<file path="config.mk">
export PLATFORM = ihp-sg13g2
export DESIGN_NAME = pipe_hazard_ctrl
export DESIGN_NICKNAME = d
export VERILOG_FILES = /design/src/rtl/hazard_pkg.sv /design/src/rtl/stall_timer.sv /design/src/rtl/pipe_hazard_ctrl.sv
export SDC_FILE = /design/constraint.sdc
export NUM_CORES = 1
export LEC_CHECK = 0
export BUFFER_PORTS_ARGS = -buffer_cell sg13g2_buf_2
export CAP_MARGIN = 15
export CORE_AREA = 24 24 87 90
export DETAILED_ROUTE_END_ITERATION = 8
export DIE_AREA = 0 0 111 114
export HOLD_SLACK_MARGIN = 0.03
export MAX_ROUTING_LAYER = Metal4
export PLACE_DENSITY = 0.72
export SETUP_SLACK_MARGIN = 0.4
export SLEW_MARGIN = 20
export SYNTH_ARGS = -nofsm -noshare
export SYNTH_HDL_FRONTEND = slang
export SYNTH_HIERARCHICAL = 1
export SYNTH_SLANG_ARGS = --single-unit
</file>
<file path="constraint.sdc">
create_clock -name clk -period 5.8 [get_ports clk]
set_input_delay 0.87 -clock clk [delete_from_list [all_inputs] [get_ports clk]]
set_output_delay 0.87 -clock clk [all_outputs]
set_load 0.03 [all_outputs]
</file>
<file path="src/rtl/hazard_pkg.sv">
// Shared definitions for the pipeline hazard controller: stage indices,
// the stage-index type and a highest-set-bit helper used for hold/flush points.
package hazard_pkg;

    localparam int MAX_STAGE = 32;
    localparam int IDX_W     = 5;

    typedef logic [IDX_W-1:0] stage_idx_t;

    localparam stage_idx_t STG_F = stage_idx_t'(0);
    localparam stage_idx_t STG_D = stage_idx_t'(1);
    localparam stage_idx_t STG_X = stage_idx_t'(2);
    localparam stage_idx_t STG_M = stage_idx_t'(3);
    localparam stage_idx_t STG_W = stage_idx_t'(4);

    typedef struct packed {
        logic       found;
        stage_idx_t idx;
    } hsb_t;

    function automatic hsb_t highest_set(input logic [MAX_STAGE-1:0] vec);
        hsb_t r;
        r = '0;
        for (int i = 0; i < MAX_STAGE; i++) begin
            if (vec[i]) begin
                r.found = 1'b1;
                r.idx   = stage_idx_t'(i);
            end
        end
        return r;
    endfunction

endpackage

</file>
<file path="src/rtl/stall_timer.sv">
// Timed multi-cycle stall: down-counter, latched stage, busy, sticky error
// and same-cycle cancel. The start cycle is made effective via a bypass.
module stall_timer
    import hazard_pkg::*;
#(
    parameter int LEN_W = 4
) (
    input  logic             clk,
    input  logic             rst_n,
    input  logic             start,
    input  stage_idx_t       start_stage,
    input  logic [LEN_W-1:0] start_len,
    input  logic             cancel,
    output logic             active,
    output stage_idx_t       active_stage,
    output logic             busy,
    output logic             err
);

    logic [LEN_W-1:0] cnt_q;
    stage_idx_t       stage_q;
    logic             err_q;
    logic             start_ok;

    assign busy         = (cnt_q != '0);
    assign start_ok     = start && !busy && (start_len != '0);
    assign active       = busy || start_ok;
    assign active_stage = start_ok ? start_stage : stage_q;
    assign err          = err_q;

    // Counter holds the cycles still to stall after the current one.
    // NOTE: sequential state uses non-blocking assignments so every flop
    // samples pre-edge values regardless of statement order.
    always_ff @(posedge clk or negedge rst_n) begin
        if (!rst_n) begin
            cnt_q   <= '0;
            stage_q <= STG_F;
            err_q   <= 1'b0;
        end else begin
            if (start && busy) begin
                err_q <= 1'b1;
            end
            if (cancel) begin
                cnt_q <= '0;
            end else if (start_ok) begin
                cnt_q   <= start_len - LEN_W'(1);
                stage_q <= start_stage;
            end else if (busy) begin
                cnt_q <= cnt_q - LEN_W'(1);
            end
        end
    end

endmodule

</file>
<file path="src/rtl/pipe_hazard_ctrl.sv">
// Pipeline hazard controller: per-stage enables, bubbles and flushes from stall,
// flush and timed-stall requests. Optional counters: define HAZ_PERF_CNT_EN.
module pipe_hazard_ctrl
    import hazard_pkg::*;
#(
    parameter int NSTAGE = 5,
    parameter int LEN_W  = 4
`ifdef HAZ_PERF_CNT_EN
   ,parameter int CNT_W  = 32
`endif
) (
    input  logic                       clk,
    input  logic                       rst_n,
    input  logic [NSTAGE-1:0]          stall_req,
    input  logic [NSTAGE-1:0]          flush_req,
    input  logic                       mc_start,
    input  logic [$clog2(NSTAGE)-1:0]  mc_stage,
    input  logic [LEN_W-1:0]           mc_len,
    output logic [NSTAGE-1:0]          en,
    output logic [NSTAGE-1:0]          bubble,
    output logic                       mc_busy,
    output logic                       mc_err
`ifdef HAZ_PERF_CNT_EN
   ,output logic [CNT_W-1:0]           perf_stall_cyc,
    output logic [CNT_W-1:0]           perf_flush_cnt
`endif
);

    stage_idx_t             mc_stage_clamped;
    logic                   tmr_active;
    stage_idx_t             tmr_stage;
    logic                   tmr_cancel;
    logic [MAX_STAGE-1:0]   stall_vec;
    logic [MAX_STAGE-1:0]   flush_vec;
    hsb_t                   hold;
    hsb_t                   flush;
    logic                   flush_ok;
    logic                   hold_any;

    assign mc_stage_clamped = (stage_idx_t'(mc_stage) >= stage_idx_t'(NSTAGE)) ?
                              stage_idx_t'(NSTAGE - 1) : stage_idx_t'(mc_stage);

    stall_timer #(.LEN_W(LEN_W)) u_timer (
        .clk          (clk),
        .rst_n        (rst_n),
        .start        (mc_start),
        .start_stage  (mc_stage_clamped),
        .start_len    (mc_len),
        .cancel       (tmr_cancel),
        .active       (tmr_active),
        .active_stage (tmr_stage),
        .busy         (mc_busy),
        .err          (mc_err)
    );

    // An honoured flush is always older than the timed stall, so it cancels it.
    assign tmr_cancel = flush_ok && tmr_active;
    assign hold_any   = hold.found && !flush_ok;

    // NOTE: every output of this block gets a default first so no path
    // leaves a value unassigned and no latch is inferred.
    always_comb begin
        stall_vec = '0;
        flush_vec = '0;
        en        = '1;
        bubble    = '0;
        stall_vec[NSTAGE-1:0] = stall_req;
        flush_vec[NSTAGE-1:0] = flush_req;
        if (tmr_active) begin
            stall_vec[tmr_stage] = 1'b1;
        end
        hold     = highest_set(stall_vec);
        flush    = highest_set(flush_vec);
        flush_ok = flush.found && (!hold.found || (flush.idx > hold.idx));

        if (!rst_n) begin
            en     = '0;
            bubble = '1;
        end else if (flush_ok) begin
            for (int k = 0; k < NSTAGE; k++) begin
                bubble[k] = (k < int'(flush.idx));
            end
        end else if (hold.found) begin
            for (int k = 0; k < NSTAGE; k++) begin
                en[k]     = (k > int'(hold.idx));
                bubble[k] = (k == int'(hold.idx) + 1);
            end
        end
    end

`ifdef HAZ_PERF_CNT_EN
    always_ff @(posedge clk or negedge rst_n) begin
        if (!rst_n) begin
            perf_stall_cyc <= '0;
            perf_flush_cnt <= '0;
        end else begin
            if (hold_any && !(&perf_stall_cyc)) begin
                perf_stall_cyc <= perf_stall_cyc + CNT_W'(1);
            end
            if (flush_ok && !(&perf_flush_cnt)) begin
                perf_flush_cnt <= perf_flush_cnt + CNT_W'(1);
            end
        end
    end
`else
    logic unused_hold_any;
    assign unused_hold_any = hold_any;
`endif

endmodule

</file>
* Word-level counts from Yosys, hierarchy flattened
Index checks and enable logic that the tools add are counted.
** Storage, ports and cells
- Bits in registers :: 10
- Input bits :: 20
- Logic and storage cells :: 89
** Cells by class
- $add $sub $neg :: 3
- $lt $le $gt $ge :: 13
- Eq/ne operators :: 4
- Muxes and demuxes :: 51
- Bitwise gates (word level) :: 1
- Reduce and logical (&&, ||, !) cells :: 14
** Operators with widths (number)
- 6-bit 2-to-1 mux :: 37
- 3-bit by 32-bit equality test with 1-bit output (first input constant) :: 2
- 5-bit 2-to-1 mux :: 7
- 2-bit by 32-bit equality test with 1-bit output (first input constant) :: 1
- 32-bit logical NOT :: 1
- 32-bit 2-to-1 mux :: 1
- 5-bit by 32-bit bitwise OR with 32-bit output :: 1
- 4-bit 2-to-1 mux :: 3
- 2-bit by 5-bit > comparator with 1-bit output (first input constant) :: 2
- 1-bit by 5-bit less-than comparator with 1-bit output (first input constant) :: 2
- 2-bit by 5-bit less-than comparator with 1-bit output (first input constant) :: 2
- 4-bit nonzero test :: 2
- 4-bit by 1-bit subtractor with 4-bit output (second input constant) :: 2
- 5-bit by 1-bit adder with 6-bit output (second input constant) :: 1
- 3-bit by 6-bit equality test with 1-bit output (first input constant) :: 1
- 1-bit logical AND :: 6
- 5-bit by 6-bit less-than comparator with 1-bit output (second input constant) :: 1
- 1-bit demux with 5-bit select :: 1
- 5-bit by 1-bit >= comparator with 1-bit output (second input constant) :: 1
- 1-bit by 5-bit > comparator with 1-bit output (first input constant) :: 1
- 3-bit by 5-bit > comparator with 1-bit output (first input constant) :: 1
- 5-bit > comparator :: 1
- 3-bit by 5-bit less-than comparator with 1-bit output (first input constant) :: 1
- 3-bit >= comparator (second input constant) :: 1
- other kinds (5) :: 7

* Logic depth before layout (Yosys ltp)
Gate-level depths: netlist of the first run.
- Word-level depth :: 48
- Gate-level depth with buffers :: 14

* Hierarchy
Netlist of the first run, hierarchy kept.
** Modules (own cells, without submodules)
- stall_timer :: times used 1, cells an instance 49, area each 987.0 um^2, sequential area each 489.9 um^2
- pipe_hazard_ctrl :: times used 1, cells an instance 95, area each 845.5 um^2, sequential area each 0.0 um^2

* Worst setup path before layout of the first run
OpenSTA, ideal clock, no wires.
- Path kind :: in2out
- Start point :: input port mc_len[0]
- End point :: output port en[2]
- Data arrival time :: 2.625 ns
- Required time :: 4.930 ns
- Setup slack :: 2.305 ns
- Cell stages on the path :: 12
- Buffers on the path :: 1
- Path through :: or4_1 -> nand3_1 -> buf_4 -> mux2_2 -> nor2_2 -> nand3_1 -> a221oi_1 -> o21ai_1 -> a221oi_1 -> nor2_2 -> or3_1 -> a21oi_2
** On the way
- Cells in the longest elaborated chain, start to end :: 46
- Elaborated cells between the ends (all ways) :: 51
** Ends and longest elaborated chain
- start, declared :: RTL line pipe_hazard_ctrl.sv:18 : input logic [LEN_W-1:0] mc_len,
- 4-bit nonzero test (*) :: RTL line stall_timer.sv:26 : assign start_ok = start && !busy && (start_len != '0);
- 1-bit logical AND (*) :: RTL line stall_timer.sv:26
- 5-bit 2-to-1 mux (*)
- net tmr_stage[2] :: RTL line pipe_hazard_ctrl.sv:31 : stage_idx_t tmr_stage;
- 5-bit by 6-bit less-than comparator with 1-bit output (not written as such) or 5-bit by 1-bit >= comparator with 1-bit output (tied branches) :: RTL line pipe_hazard_ctrl.sv:70 : stall_vec[tmr_stage] = 1'b1;
- 1-bit logical AND (not written as such) :: RTL line pipe_hazard_ctrl.sv:70
- 1-bit 2-to-1 mux (not written as such) :: RTL line pipe_hazard_ctrl.sv:70
- 1-bit demux with 5-bit select (*) :: RTL line pipe_hazard_ctrl.sv:70
- 5-bit by 32-bit bitwise OR with 32-bit output (no line) (*)
- 32-bit 2-to-1 mux (*) :: RTL line pipe_hazard_ctrl.sv:69 : if (tmr_active) begin
- 6-bit 2-to-1 mux (31 in a row) :: RTL line hazard_pkg.sv:25 : if (vec[i]) begin
- 6-bit 2-to-1 mux (*) :: RTL line hazard_pkg.sv:25
- parallel branches: the longest is 3 deep, another holds 5-bit > comparator
- 5-bit 2-to-1 mux (*) :: RTL line pipe_hazard_ctrl.sv:79 : end else if (flush_ok) begin
- 5-bit 2-to-1 mux (*) :: RTL line pipe_hazard_ctrl.sv:76 : if (!rst_n) begin
- end, declared :: RTL line pipe_hazard_ctrl.sv:19 : output logic [NSTAGE-1:0] en,
Mark *: on every way through the listed nets, which the timed path passes.

* Worst setup path after layout of the first run
Ends and elaborated chain as after synthesis.

==> report_table.html, run 1 <==
<table>
<tr><th>Metric</th><th>Value</th></tr>
<tr><th colspan="2">Status</th></tr>
<tr><td>Status</td><td>complete, no violations</td></tr>
<tr><th colspan="2">Critical path</th></tr>
<tr><td>Critical path fanouts, max</td><td>7</td></tr>
<tr><td>Register-to-register path setup slack</td><td>~2800 ps</td></tr>
<tr><td>Kind of critical path</td><td>input pin to output pin</td></tr>
<tr><td>Category of the worst setup path launch point</td><td>input pin</td></tr>
<tr><td>Data required time of the worst path</td><td>around 4900 ps</td></tr>
<tr><td>Critical path arrival</td><td>3030 ps</td></tr>
<tr><td>Worst setup EP type</td><td>output pin</td></tr>
<tr><th colspan="2">Synth</th></tr>
<tr><td>Unique masters post-synth</td><td>30</td></tr>
<tr><td>Yosys warns</td><td>4</td></tr>
<tr><td>Share of synthesized cell area in and, or, nand and nor gates</td><td>0.382</td></tr>
<tr><td>Post-synthesis register bit count</td><td>10</td></tr>
<tr><td>Main flop type after synthesis</td><td>sg13g2_dfrbpq_1</td></tr>
<tr><td>Dominant combinational cell family by area after synthesis</td><td>simple AND/OR/NAND/NOR gates</td></tr>
<tr><td>Fraction of synthesized area in multiplexers</td><td>0.104</td></tr>
<tr><td>Parity-gate share of the synthesized area counting xor and xnor cells</td><td>0.0158</td></tr>
<tr><td>Area leader, netlist</td><td>sg13g2_dfrbpq_1</td></tr>
<tr><td>Post-synth design cell area</td><td>around 0.0018 mm²</td></tr>
<tr><td>Cell types with the largest area share after synthesis</td><td>sg13g2_dfrbpq_1, sg13g2_o21ai_1, sg13g2_nand2_1, sg13g2_mux2_2, sg13g2_nor3_1</td></tr>
<tr><td>Complex-gate fraction of the synthesized area</td><td>0.186</td></tr>
<tr><td>Synth top area share</td><td>0.267</td></tr>
<tr><td>Number of cells produced by synthesis</td><td>144</td></tr>
<tr><td>Commonest cells in the netlist</td><td>sg13g2_nand2_1, sg13g2_o21ai_1, sg13g2_nor2_1</td></tr>
<tr><td>Synthesized area per cell</td><td>around 13 µm²</td></tr>
<tr><td>Portion of the post-synthesis area used by sequential elements</td><td>0.267</td></tr>
<tr><th colspan="2">Place</th></tr>
<tr><td>Setup slack after placement</td><td>a little under 2000 ps</td></tr>
<tr><td>GP Congestion</td><td>0.610</td></tr>
<tr><td>IO buf count</td><td>31</td></tr>
<tr><td>HPWL after DPL</td><td>3510 µm</td></tr>
<tr><th colspan="2">Floorplan</th></tr>
<tr><td>Tap Cells</td><td>0</td></tr>
<tr><td>Vert. Die Dim</td><td>roughly 110 µm</td></tr>
<tr><td>Total die area</td><td>about 0.013 mm²</td></tr>
<tr><td>Floorplan die width</td><td>111 µm</td></tr>
<tr><td>Num ports</td><td>32</td></tr>
<tr><td>Std-Cell Rows</td><td>16</td></tr>
<tr><td>CORE AREA</td><td>around 0.0038 mm²</td></tr>
<tr><td>Starting density of the core</td><td>0.482</td></tr>
<tr><th colspan="2">Clock network</th></tr>
<tr><td>Total number of clock tree sinks</td><td>10</td></tr>
<tr><td>Clk pin slew, worst setup/hold paths</td><td>70 ps</td></tr>
<tr><td>Max Buffers Root-to-Sink</td><td>2</td></tr>
<tr><td>Gates resized, CTS repair</td><td>0</td></tr>
<tr><td>Post-CTS Hold Fix Bufs</td><td>0</td></tr>
<tr><td>Clock latency of the later-clocked register in the worst-skew pair</td><td>about 160 ps</td></tr>
<tr><td>CTS tree</td><td>built</td></tr>
<tr><td>Cell at the root of the clock tree</td><td>sg13g2_buf_2</td></tr>
<tr><td>Inserted Clock Buffers</td><td>3</td></tr>
<tr><td>Setup bufs post-CTS</td><td>0</td></tr>
<tr><td>Number of levels the H-tree was split into</td><td>1</td></tr>
<tr><th colspan="2">STA</th></tr>
<tr><td>Total negative slack</td><td>0 ps</td></tr>
<tr><td>Setup skew after layout</td><td>between 9 and 10 ps</td></tr>
<tr><td>Smallest hold slack</td><td>293 ps</td></tr>
<tr><td>Transition time of the tightest slew-check pin</td><td>~350 ps</td></tr>
<tr><td>Worst rel slew slack</td><td>0.860</td></tr>
<tr><td>Final hold vios</td><td>0</td></tr>
<tr><td>Unrepaired setup endpoints after global routing</td><td>false</td></tr>
<tr><td>Tmin final</td><td>3900 ps</td></tr>
<tr><td>Max frequency</td><td>0.256 GHz</td></tr>
<tr><td>Number of setup violations in the final report</td><td>0</td></tr>
<tr><td>Max Slew Vio Count</td><td>0</td></tr>
<tr><td>Pins over their fanout limit</td><td>0</td></tr>
<tr><td>Crit share post-route</td><td>0.673</td></tr>
<tr><td>Final critical-path setup slack</td><td>around 1900 ps</td></tr>
<tr><th colspan="2">Drt</th></tr>
<tr><td>Routed vias</td><td>1115</td></tr>
<tr><td>Metal2 wire length</td><td>2320 µm</td></tr>
<tr><td>Wire length after detailed routing</td><td>between 4000 and 5000 µm</td></tr>
<tr><td>Metal4 wire length</td><td>26 µm</td></tr>
<tr><td>Routed Metal3 length</td><td>between 1500 and 2000 µm</td></tr>
<tr><td>Detail Route Antenna Nets</td><td>0</td></tr>
<tr><td>Max layer used</td><td>Metal4</td></tr>
<tr><td>Number of optimization iterations in the first detailed-route pass</td><td>4</td></tr>
<tr><td>Mean routed wirelength per cell</td><td>~22 µm</td></tr>
<tr><td>Initial drt markers</td><td>roughly 50</td></tr>
<tr><td>Via count normalized by instance count</td><td>6.09</td></tr>
<tr><td>Drt drc</td><td>0</td></tr>
<tr><th colspan="2">Finish</th></tr>
<tr><td>Filler cell count in the final layout</td><td>around 240</td></tr>
<tr><td>Ratio of cells with drive above 1 in the final layout</td><td>0.251</td></tr>
<tr><td>Net count reported at finish</td><td>about 200</td></tr>
<tr><td>Number of antenna repair diodes</td><td>0</td></tr>
<tr><td>Area growth syn-to-layout</td><td>18.4%</td></tr>
<tr><th colspan="2">Power and ir drop</th></tr>
<tr><td>Power per cell area</td><td>roughly 200 mW/mm²</td></tr>
<tr><td>Worst supply voltage drop on vdd</td><td>~0.0013 V</td></tr>
<tr><td>LEAKAGE</td><td>between 100 and 150 nW</td></tr>
<tr><th colspan="2">Flow run</th></tr>
<tr><td>Max Cap Violations</td><td>0</td></tr>
<tr><th colspan="2">GRT</th></tr>
<tr><td>First-pass GRT wire length</td><td>6780 µm</td></tr>
<tr><td>Number of global-route vias before repair</td><td>1172</td></tr>
<tr><td>Total Routing Usage GR</td><td>0.0646</td></tr>
<tr><td>Number of antenna violations at the first check in global routing</td><td>0</td></tr>
<tr><td>Remaining global-route overflow</td><td>0</td></tr>
<tr><td>Largest net degree at the start of global routing</td><td>9</td></tr>
<tr><th colspan="2">Worst hold path</th></tr>
<tr><td>Hold WC Path Type</td><td>flip-flop to flip-flop</td></tr>
</table>
## worst max-delay path, stage by stage
cell             delay, ps
sg13g2_buf_2            80
sg13g2_or4_1           120
sg13g2_nand3_1         290
sg13g2_mux2_2          280
sg13g2_nor2_2          110
sg13g2_nand3_1         100
sg13g2_a221oi_1        320
sg13g2_o21ai_1         130
sg13g2_a221oi_1        260
sg13g2_nor2_2          120
sg13g2_or3_1           170
sg13g2_a21oi_2          70
sg13g2_buf_2           120
## cell type report
| class | instances | area [µm²] | area share |
|---|---|---|---|
| multi-input cells | 121 | 1260 | 0.581 |
| flip-flops and latches | 10 | 490 | 0.226 |
| repair buffers | 34 | 303 | 0.140 |
| inverters | 11 | 59.9 | 0.0276 |
| tie cells | 4 | 29.0 | 0.0134 |
| clock buffers | 3 | 27.2 | 0.0125 |
## metrics by stage
step	utilization	total power (W)	instances	cell area (µm²)
after CTS	0.571	0.000425	183	2170
after global placement	0.563	0.000398	180	2140
after floorplan	-	0.000341	147	1850
after detailed placement	0.563	0.000401	180	2140
after global routing	0.571	0.000460	183	2170
final	0.571	0.000427	183	2170
## power by group
part	switching, W	internal [W]
clock network	0.0000144	0.0000103
registers	0.0000154	0.000133
logic	0.000150	0.000104
total	0.000180	0.000247
## cell families (layout without fill, tap and decap cells)
family / Yosys count / in the layout
flip-flops: 10 / 10
buffers and inverters: 12 / 48
AO/OA/AOI/OAI: 33 / 33
other: 1 / 4
XOR/XNOR: 2 / 2
multiplexers: 10 / 10
AND/OR/NAND/NOR: 76 / 76
## state kept, by name (all words and copies together) (netlist names)
register / flops
u_timer/err: 1
u_timer/cnt_q: 4
u_timer/stage_q: 5
## cell usage in the layout, fill, tap and decap left out, types with 2 or more instances in the layout
cell | synthesis | routed
sg13g2_nand2b_1 | 8 | 8
sg13g2_inv_1 | 11 | 11
sg13g2_nor4_1 | 4 | 4
sg13g2_a221oi_1 | 6 | 6
sg13g2_xor2_1 | 2 | 2
sg13g2_nor2b_1 | 3 | 3
sg13g2_nand3b_1 | 2 | 2
sg13g2_mux2_2 | 5 | 5
sg13g2_buf_1 | 0 | 3
sg13g2_nand2_1 | 15 | 15
sg13g2_a21oi_1 | 10 | 10
sg13g2_buf_2 | 0 | 34
sg13g2_mux2_1 | 5 | 5
sg13g2_o21ai_1 | 15 | 15
sg13g2_or3_1 | 2 | 2
sg13g2_dfrbpq_1 | 10 | 10
sg13g2_tielo | 1 | 4
sg13g2_nor2_1 | 13 | 13
sg13g2_nand3_1 | 5 | 5
sg13g2_nor3_1 | 11 | 11
sg13g2_and2_1 | 3 | 3
sg13g2_nor2_2 | 3 | 3
## path summary, 6_finish.rpt
path / startpoint / to / cells past startpoint
setup / recovery: mc_len[0] / en[2] / 13
hold / removal: u_timer/err$_DFFE_PN0P_ / u_timer/err$_DFFE_PN0P_ / 1
setup reg to reg: u_timer/cnt_q[0]$_DFFE_PN0P_ / u_timer/stage_q[0]$_DFFE_PN0N_ / 13
hold reg to reg: u_timer/err$_DFFE_PN0P_ / u_timer/err$_DFFE_PN0P_ / 1
max in group asynchronous: rst_n / u_timer/stage_q[1]$_DFFE_PN0N_ / 3
min in group asynchronous: rst_n / u_timer/stage_q[0]$_DFFE_PN0N_ / 2
## per-layer routing
layer   global-route usage  up-vias
Metal5                   -        -
Metal4                   0        0
Metal3              0.0705       10
Metal2               0.121      510
Metal1                   -      595
Note: power is estimated with default switching activity, not from simulation.
==> inputs of run 2 (changes only) <==
ABC_AREA = 1   (was default)
CORE_AREA = default   (was 24 24 87 90)
CORE_MARGIN = 24   (was default)
CORE_UTILIZATION = 57   (was default)
DIE_AREA = default   (was 0 0 111 114)
PLACE_DENSITY = 0.81   (was 0.72)
clock period = 4 ns   (was 5.8 ns; I/O delays follow)
==> run 2 against run 1 <==
Compared with the run above: critical path depth grew 17; synthesized cell count rose by 61%; clock skew shrank 3.8 ps; via count up 41%; die area rose by 2.8%; non-clock buffer count up 27; largest cell class unchanged; design area grew 39%.
==> report_table.html, run 2 <==
<table>
<tr><th>Metric</th><th>Value</th></tr>
<tr><th colspan="2">Drt</th></tr>
<tr><td>Via count normalized by instance count</td><td>around 5.4</td></tr>
<tr><td>Mean routed wirelength per cell</td><td>18.5 µm</td></tr>
<tr><td>Number of optimization iterations in the first detailed-route pass</td><td>4</td></tr>
<tr><td>Detail Route Antenna Nets</td><td>0</td></tr>
<tr><td>Drt drc</td><td>0</td></tr>
<tr><td>Routed vias</td><td>1573</td></tr>
<tr><td>Wire length after detailed routing</td><td>roughly 5400 µm</td></tr>
<tr><td>Initial drt markers</td><td>138</td></tr>
<tr><th colspan="2">Finish</th></tr>
<tr><td>Ratio of cells with drive above 1 in the final layout</td><td>0.338</td></tr>
<tr><td>Area growth syn-to-layout</td><td>21.5%</td></tr>
<tr><td>Final Non-Filler Cells</td><td>293</td></tr>
<tr><td>Commonest non-fill, non-tap cell in the layout</td><td>sg13g2_nand2_1</td></tr>
<tr><td>Number of antenna repair diodes</td><td>0</td></tr>
<tr><td>Top register by number of flip-flops</td><td>u_timer/stage_q</td></tr>
<tr><td>Net count reported at finish</td><td>315</td></tr>
<tr><td>Number of flip-flops in the largest register</td><td>5</td></tr>
<tr><td>Commonest non-fill, non-tap cells in the layout</td><td>sg13g2_nand2_1, sg13g2_buf_2, sg13g2_nor2_1</td></tr>
<tr><td>Utilization after layout</td><td>0.759</td></tr>
<tr><th colspan="2">STA</th></tr>
<tr><td>Max frequency</td><td>roughly 0.3 GHz</td></tr>
<tr><td>Transition time of the tightest slew-check pin</td><td>236 ps</td></tr>
<tr><td>Unrepaired setup endpoints after global routing</td><td>false</td></tr>
<tr><td>Total negative slack</td><td>0 ps</td></tr>
<tr><td>Final hold vios</td><td>0</td></tr>
<tr><td>Pins over their fanout limit</td><td>0</td></tr>
<tr><td>Number of setup violations in the final report</td><td>0</td></tr>
<tr><td>Max Slew Vio Count</td><td>0</td></tr>
<tr><td>Tmin final</td><td>3420 ps</td></tr>
<tr><td>Smallest hold slack</td><td>289 ps</td></tr>
<tr><td>Crit share post-route</td><td>0.855</td></tr>
<tr><td>Setup skew after layout</td><td>5.56 ps</td></tr>
<tr><td>Worst rel slew slack</td><td>0.906</td></tr>
<tr><th colspan="2">Synth</th></tr>
<tr><td>Most instantiated library cell after synthesis</td><td>sg13g2_nand2_1</td></tr>
<tr><td>Post-synth design cell area</td><td>~0.0025 mm²</td></tr>
<tr><td>Unique masters post-synth</td><td>29</td></tr>
<tr><td>Portion of the post-synthesis area used by sequential elements</td><td>0.197</td></tr>
<tr><td>Post-synthesis register bit count</td><td>10</td></tr>
<tr><td>Number of cells produced by synthesis</td><td>between 200 and 250</td></tr>
<tr><td>Cell types with the largest area share after synthesis</td><td>sg13g2_dfrbpq_1, sg13g2_nand2_1, sg13g2_nand2_2, sg13g2_nor2_1, sg13g2_inv_1</td></tr>
<tr><td>Synth top area share</td><td>0.197</td></tr>
<tr><td>Commonest cells in the netlist</td><td>sg13g2_nand2_1, sg13g2_nor2_1, sg13g2_inv_1</td></tr>
<tr><td>Main flop type after synthesis</td><td>sg13g2_dfrbpq_1</td></tr>
<tr><td>Area leader, netlist</td><td>sg13g2_dfrbpq_1</td></tr>
<tr><td>Yosys warns</td><td>4</td></tr>
<tr><td>Synthesized area per cell</td><td>approximately 11 µm²</td></tr>
<tr><th colspan="2">Clock network</th></tr>
<tr><td>Cell at the root of the clock tree</td><td>sg13g2_buf_2</td></tr>
<tr><td>Clk pin slew, worst setup/hold paths</td><td>~50 ps</td></tr>
<tr><td>Clock latency of the later-clocked register in the worst-skew pair</td><td>160 ps</td></tr>
<tr><td>Inserted Clock Buffers</td><td>3</td></tr>
<tr><td>Number of levels the H-tree was split into</td><td>1</td></tr>
<tr><td>CTS tree</td><td>built</td></tr>
<tr><td>Total number of clock tree sinks</td><td>10</td></tr>
<tr><td>Post-CTS Hold Fix Bufs</td><td>0</td></tr>
<tr><td>Max Buffers Root-to-Sink</td><td>2</td></tr>
<tr><th colspan="2">Floorplan</th></tr>
<tr><td>Num ports</td><td>32</td></tr>
<tr><td>Tap Cells</td><td>0</td></tr>
<tr><td>Total die area</td><td>~0.013 mm²</td></tr>
<tr><td>Std-Cell Rows</td><td>16</td></tr>
<tr><td>Vert. Die Dim</td><td>approximately 110 µm</td></tr>
<tr><td>Starting density of the core</td><td>0.625</td></tr>
<tr><td>CORE AREA</td><td>0.00398 mm²</td></tr>
<tr><td>Floorplan die width</td><td>114 µm</td></tr>
<tr><th colspan="2">Worst hold path</th></tr>
<tr><td>Hold WC Path Type</td><td>flip-flop to flip-flop</td></tr>
<tr><th colspan="2">GRT</th></tr>
<tr><td>Remaining global-route overflow</td><td>0</td></tr>
<tr><td>Total Routing Usage GR</td><td>0.0745</td></tr>
<tr><td>Number of antenna violations at the first check in global routing</td><td>0</td></tr>
<tr><td>First-pass GRT wire length</td><td>slightly above 8000 µm</td></tr>
<tr><td>Metal2 track demand over resource</td><td>0.144</td></tr>
<tr><td>Metal3 Track Usage GR</td><td>0.0780</td></tr>
<tr><td>Layer carrying the most global-route usage</td><td>Metal2</td></tr>
<tr><td>Largest net degree at the start of global routing</td><td>9</td></tr>
<tr><td>Number of global-route vias before repair</td><td>~1500</td></tr>
<tr><td>Metal4 track demand over resource in global routing</td><td>0</td></tr>
<tr><th colspan="2">Critical path</th></tr>
<tr><td>Critical path fanouts, max</td><td>8</td></tr>
<tr><td>Kind of critical path</td><td>input pin to output pin</td></tr>
<tr><td>Cell with the most instances on the worst path</td><td>sg13g2_nand2_1</td></tr>
<tr><td>Category of the worst setup path launch point</td><td>input pin</td></tr>
<tr><td>Slowest stage cell, crit path</td><td>sg13g2_nand2b_2</td></tr>
<tr><td>Worst reg2reg path depth</td><td>32</td></tr>
<tr><td>Launch point of the worst reg-to-reg path</td><td>u_timer/cnt_q[1]$_DFFE_PN0P_</td></tr>
<tr><td>Data required time of the worst path</td><td>3400 ps</td></tr>
<tr><td>Register-to-register path setup slack</td><td>1100 ps</td></tr>
<tr><td>End of the critical path</td><td>bubble[1]</td></tr>
<tr><td>Critical path's largest stage delay</td><td>about 170 ps</td></tr>
<tr><td>Worst setup EP type</td><td>output pin</td></tr>
<tr><td>Critical path arrival</td><td>around 2800 ps</td></tr>
<tr><td>Endpoint of the worst-slack reg-to-reg timing path</td><td>u_timer/cnt_q[3]$_DFFE_PN0P_</td></tr>
<tr><td>Source of the critical timing path</td><td>mc_len[0]</td></tr>
<tr><th colspan="2">Place</th></tr>
<tr><td>IO buf count</td><td>31</td></tr>
<tr><td>Placed insts</td><td>about 270</td></tr>
<tr><td>GP Congestion</td><td>just under 0.6</td></tr>
<tr><td>HPWL after DPL</td><td>4230 µm</td></tr>
<tr><th colspan="2">Flow run</th></tr>
<tr><td>Max Cap Violations</td><td>0</td></tr>
<tr><th colspan="2">Status</th></tr>
<tr><td>Status</td><td>complete, no violations</td></tr>
</table>
==> run 2: layer usage <==
layer,vias to the layer above,routed length (µm)
Metal3,48,2130
Metal4,0,225
Metal1,852,-
Metal2,673,3060
Metal5,-,0
==> run 2: layout make-up <==
cell class              count  area, µm²
clock buffers               3       27.2
fillers                   218        958
inverters                  35        216
multi-input cells         182       1710
flip-flops and latches     10        490
tie cells                   2       14.5
repair buffers             61        566
==> run 2: critical path: cells and delay by family <==
family | cells | cell delay [ps]
buffers and inverters | 5 | 520
and+or+nand+nor | 22 | 1390
AOI/OAI and AO/OA | 3 | 300
==> run 2: metrics by stage <==
step           setup WS, ps  instance area (µm²)
2_1_floorplan           823                 2490
3_3_place_gp            410                 2710
3_5_place_dp            335                 2710
4_1_cts                 396                 2750
5_1_grt                 351                 3020
6_report                580                 3020
==> run 2: cell families (layout without fill, tap and decap cells) <==
kind of cell	after synthesis	in the layout	share of synthesized area
and+or+nand+nor	147	147	0.524
buffers and inverters	39	99	0.127
AOI/OAI and AO/OA	35	35	0.149
DFF	10	10	0.197
other	1	2	0.00292
==> run 2: repair_timing <==
item                                   4_1_cts  5_1_grt
endpoints found under the hold margin        0        0
setup buffers                                2       23
gates resized for setup                      0       17
pin swaps                                    1        6
setup endpoints to repair                    7        8
==> run 2: worst min-delay path by stage <==
stage,from,to,slack [ps],cells after the start
finish,u_timer/err$_DFFE_PN0P_,u_timer/err$_DFFE_PN0P_,290,1
global route,u_timer/err$_DFFE_PN0P_,u_timer/err$_DFFE_PN0P_,310,1
CTS,u_timer/err$_DFFE_PN0P_,u_timer/err$_DFFE_PN0P_,290,1
detailed placement,u_timer/err$_DFFE_PN0P_,u_timer/err$_DFFE_PN0P_,280,1
global placement,u_timer/err$_DFFE_PN0P_,u_timer/err$_DFFE_PN0P_,270,1
floorplan,u_timer/stage_q[0]$_DFFE_PN0N_,u_timer/stage_q[0]$_DFFE_PN0N_,280,2
Power of run 2 is not shown: default switching activity piles up to over one toggle a cycle in this logic, so the estimate is an artifact.
==> inputs of run 3 (changes only) <==
CORE_MARGIN = 20   (was 24)
==> run 3 against run 2 <==
Compared with the run above: utilization down 3.5 points; wire length is 11% lower; global-route usage grew 0.66 points; critical path depth did not move; highest routed layer unchanged.
==> report_table.html, run 3 (synthesized netlist as in run 2, its figures left out) <==
<table>
<tr><th>Metric</th><th>Value</th></tr>
<tr><th colspan="2">Finish</th></tr>
<tr><td>Number of antenna repair diodes</td><td>0</td></tr>
<tr><td>Commonest non-fill, non-tap cells in the layout</td><td>sg13g2_nand2_1, sg13g2_buf_2, sg13g2_nor2_1</td></tr>
<tr><td>Number of flip-flops in the largest register</td><td>5</td></tr>
<tr><td>Net count reported at finish</td><td>about 300</td></tr>
<tr><td>Ratio of cells with drive above 1 in the final layout</td><td>0.343</td></tr>
<tr><td>Top register by number of flip-flops</td><td>u_timer/stage_q</td></tr>
<tr><td>Area growth syn-to-layout</td><td>15.8%</td></tr>
<tr><td>Commonest non-fill, non-tap cell in the layout</td><td>sg13g2_nand2_1</td></tr>
<tr><th colspan="2">Critical path</th></tr>
<tr><td>Slowest stage cell, crit path</td><td>sg13g2_a21oi_2</td></tr>
<tr><td>Data required time of the worst path</td><td>3400 ps</td></tr>
<tr><td>Launch point of the worst reg-to-reg path</td><td>u_timer/cnt_q[1]$_DFFE_PN0P_</td></tr>
<tr><td>Cell with the most instances on the worst path</td><td>sg13g2_nand2_2</td></tr>
<tr><td>Category of the worst setup path launch point</td><td>input pin</td></tr>
<tr><td>Endpoint of the worst-slack reg-to-reg timing path</td><td>u_timer/cnt_q[3]$_DFFE_PN0P_</td></tr>
<tr><td>Top Family by Delay on Critical Path</td><td>simple AND/OR/NAND/NOR gates</td></tr>
<tr><td>Number of buffer and inverter instances along the worst setup path</td><td>5</td></tr>
<tr><td>Worst setup EP type</td><td>output pin</td></tr>
<tr><td>Critical path arrival</td><td>between 2000 and 3000 ps</td></tr>
<tr><td>Register-to-register path setup slack</td><td>around 1200 ps</td></tr>
<tr><td>Critical path fanouts, max</td><td>6</td></tr>
<tr><td>Critical path's largest stage delay</td><td>roughly 150 ps</td></tr>
<tr><td>Kind of critical path</td><td>input pin to output pin</td></tr>
<tr><td>Worst reg2reg path depth</td><td>30</td></tr>
<tr><th colspan="2">STA</th></tr>
<tr><td>Number of setup violations in the final report</td><td>0</td></tr>
<tr><td>Worst rel slew slack</td><td>0.898</td></tr>
<tr><td>Total negative slack</td><td>0 ps</td></tr>
<tr><td>Setup skew after layout</td><td>roughly 4.0 ps</td></tr>
<tr><td>Crit share post-route</td><td>0.851</td></tr>
<tr><td>Pins over their fanout limit</td><td>0</td></tr>
<tr><td>Max Slew Vio Count</td><td>0</td></tr>
<tr><td>Max frequency</td><td>about 0.29 GHz</td></tr>
<tr><td>Transition time of the tightest slew-check pin</td><td>257 ps</td></tr>
<tr><td>Final hold vios</td><td>0</td></tr>
<tr><td>Tmin final</td><td>3410 ps</td></tr>
<tr><td>Unrepaired setup endpoints after global routing</td><td>false</td></tr>
<tr><th colspan="2">Place</th></tr>
<tr><td>IO buf count</td><td>31</td></tr>
<tr><td>GP Congestion</td><td>0.553</td></tr>
<tr><td>HPWL after DPL</td><td>4010 µm</td></tr>
<tr><th colspan="2">Floorplan</th></tr>
<tr><td>Tap Cells</td><td>0</td></tr>
<tr><td>Total die area</td><td>between 0.01 and 0.015 mm²</td></tr>
<tr><td>Num ports</td><td>32</td></tr>
<tr><td>CORE AREA</td><td>approximately 0.004 mm²</td></tr>
<tr><td>Vert. Die Dim</td><td>approximately 110 µm</td></tr>
<tr><td>Std-Cell Rows</td><td>16</td></tr>
<tr><td>Starting density of the core</td><td>0.625</td></tr>
<tr><td>Floorplan die width</td><td>106 µm</td></tr>
<tr><th colspan="2">Clock network</th></tr>
<tr><td>Total number of clock tree sinks</td><td>10</td></tr>
<tr><td>Post-CTS Hold Fix Bufs</td><td>0</td></tr>
<tr><td>Clock latency of the later-clocked register in the worst-skew pair</td><td>~150 ps</td></tr>
<tr><td>Inserted Clock Buffers</td><td>3</td></tr>
<tr><td>Clk pin slew, worst setup/hold paths</td><td>around 50 ps</td></tr>
<tr><td>Number of levels the H-tree was split into</td><td>1</td></tr>
<tr><td>CTS tree</td><td>built</td></tr>
<tr><td>Max Buffers Root-to-Sink</td><td>2</td></tr>
<tr><td>Cell at the root of the clock tree</td><td>sg13g2_buf_2</td></tr>
<tr><th colspan="2">Drt</th></tr>
<tr><td>Wire length after detailed routing</td><td>4790 µm</td></tr>
<tr><td>Initial drt markers</td><td>about 90</td></tr>
<tr><td>Routed Metal3 length</td><td>about 1800 µm</td></tr>
<tr><td>Metal4 wire length</td><td>slightly above 90 µm</td></tr>
<tr><td>Drt drc</td><td>0</td></tr>
<tr><td>Via count normalized by instance count</td><td>5.11</td></tr>
<tr><td>Mean routed wirelength per cell</td><td>17.1 µm</td></tr>
<tr><td>Metal2 wire length</td><td>2860 µm</td></tr>
<tr><td>Detail Route Antenna Nets</td><td>0</td></tr>
<tr><td>Number of optimization iterations in the first detailed-route pass</td><td>4</td></tr>
<tr><td>Routed vias</td><td>between 1000 and 1500</td></tr>
<tr><th colspan="2">GRT</th></tr>
<tr><td>Largest net degree at the start of global routing</td><td>9</td></tr>
<tr><td>Remaining global-route overflow</td><td>0</td></tr>
<tr><td>Number of antenna violations at the first check in global routing</td><td>0</td></tr>
<tr><td>Total Routing Usage GR</td><td>0.0810</td></tr>
<tr><td>Number of global-route vias before repair</td><td>1341</td></tr>
<tr><td>First-pass GRT wire length</td><td>roughly 7700 µm</td></tr>
<tr><th colspan="2">Worst hold path</th></tr>
<tr><td>Worst hold stages</td><td>1</td></tr>
<tr><td>Hold path endpoint</td><td>u_timer/err$_DFFE_PN0P_</td></tr>
<tr><td>Origin of the worst min-delay path</td><td>u_timer/err$_DFFE_PN0P_</td></tr>
<tr><td>Hold WC Path Type</td><td>flip-flop to flip-flop</td></tr>
<tr><th colspan="2">Status</th></tr>
<tr><td>Status</td><td>complete, no violations</td></tr>
<tr><th colspan="2">Flow run</th></tr>
<tr><td>Max Cap Violations</td><td>0</td></tr>
</table>
==> run 3: cell type report <==
class | count | area (µm²)
Sequential cell | 10 | 490
Multi-Input combinational cell | 182 | 1700
Inverter | 35 | 218
Fill cell | 217 | 1100
Tie cell | 2 | 14.5
Clock buffer | 3 | 27.2
Timing Repair Buffer | 48 | 428
==> run 3: stage by stage <==
step           instance area, µm²  utilization  setup WS (ps)  instances  hold WS (ps)
4_1_cts                      2740        0.688            420        268           292
3_5_place_dp                 2710        0.681            427        265           277
2_1_floorplan                2490            -            823        233           283
6_report                     2880        0.724            595        280           287
5_1_grt                      2880        0.724            383        280           304
3_3_place_gp                 2710        0.681            479        265           274
==> run 3: worst reg2reg max path: cells and delay by family, from the launching register on <==
family / cells / stage delay, ps
AO/OA/AOI/OAI: 2 / 290
buffers and inverters: 4 / 430
AND/OR/NAND/NOR: 24 / 1770
flip-flops: 1 / 190
==> run 3: worst max path at each step <==
stage	start	to	depth (start not counted)
after CTS	mc_len[0]	bubble[2]	32
after floorplan	mc_len[0]	bubble[2]	30
after global placement	mc_len[1]	en[3]	28
final	mc_len[0]	bubble[1]	30
after global routing	mc_len[3]	bubble[1]	30
after detailed placement	mc_len[0]	bubble[2]	32
==> run 3: timing repair <==
item / CTS / global route
resized for setup: 0 / 10
setup buffers: 0 / 12
hold endpoints to repair: 0 / 0
endpoints found under the setup margin: 0 / 8
==> run 3: per-layer routing <==
layer / share of wire / track usage
Metal2: 0.60 / 0.163
Metal3: 0.38 / 0.0806
Metal4: 0.019 / 0
Metal5: 0 / -
Power of run 3 is left out for the same reason.
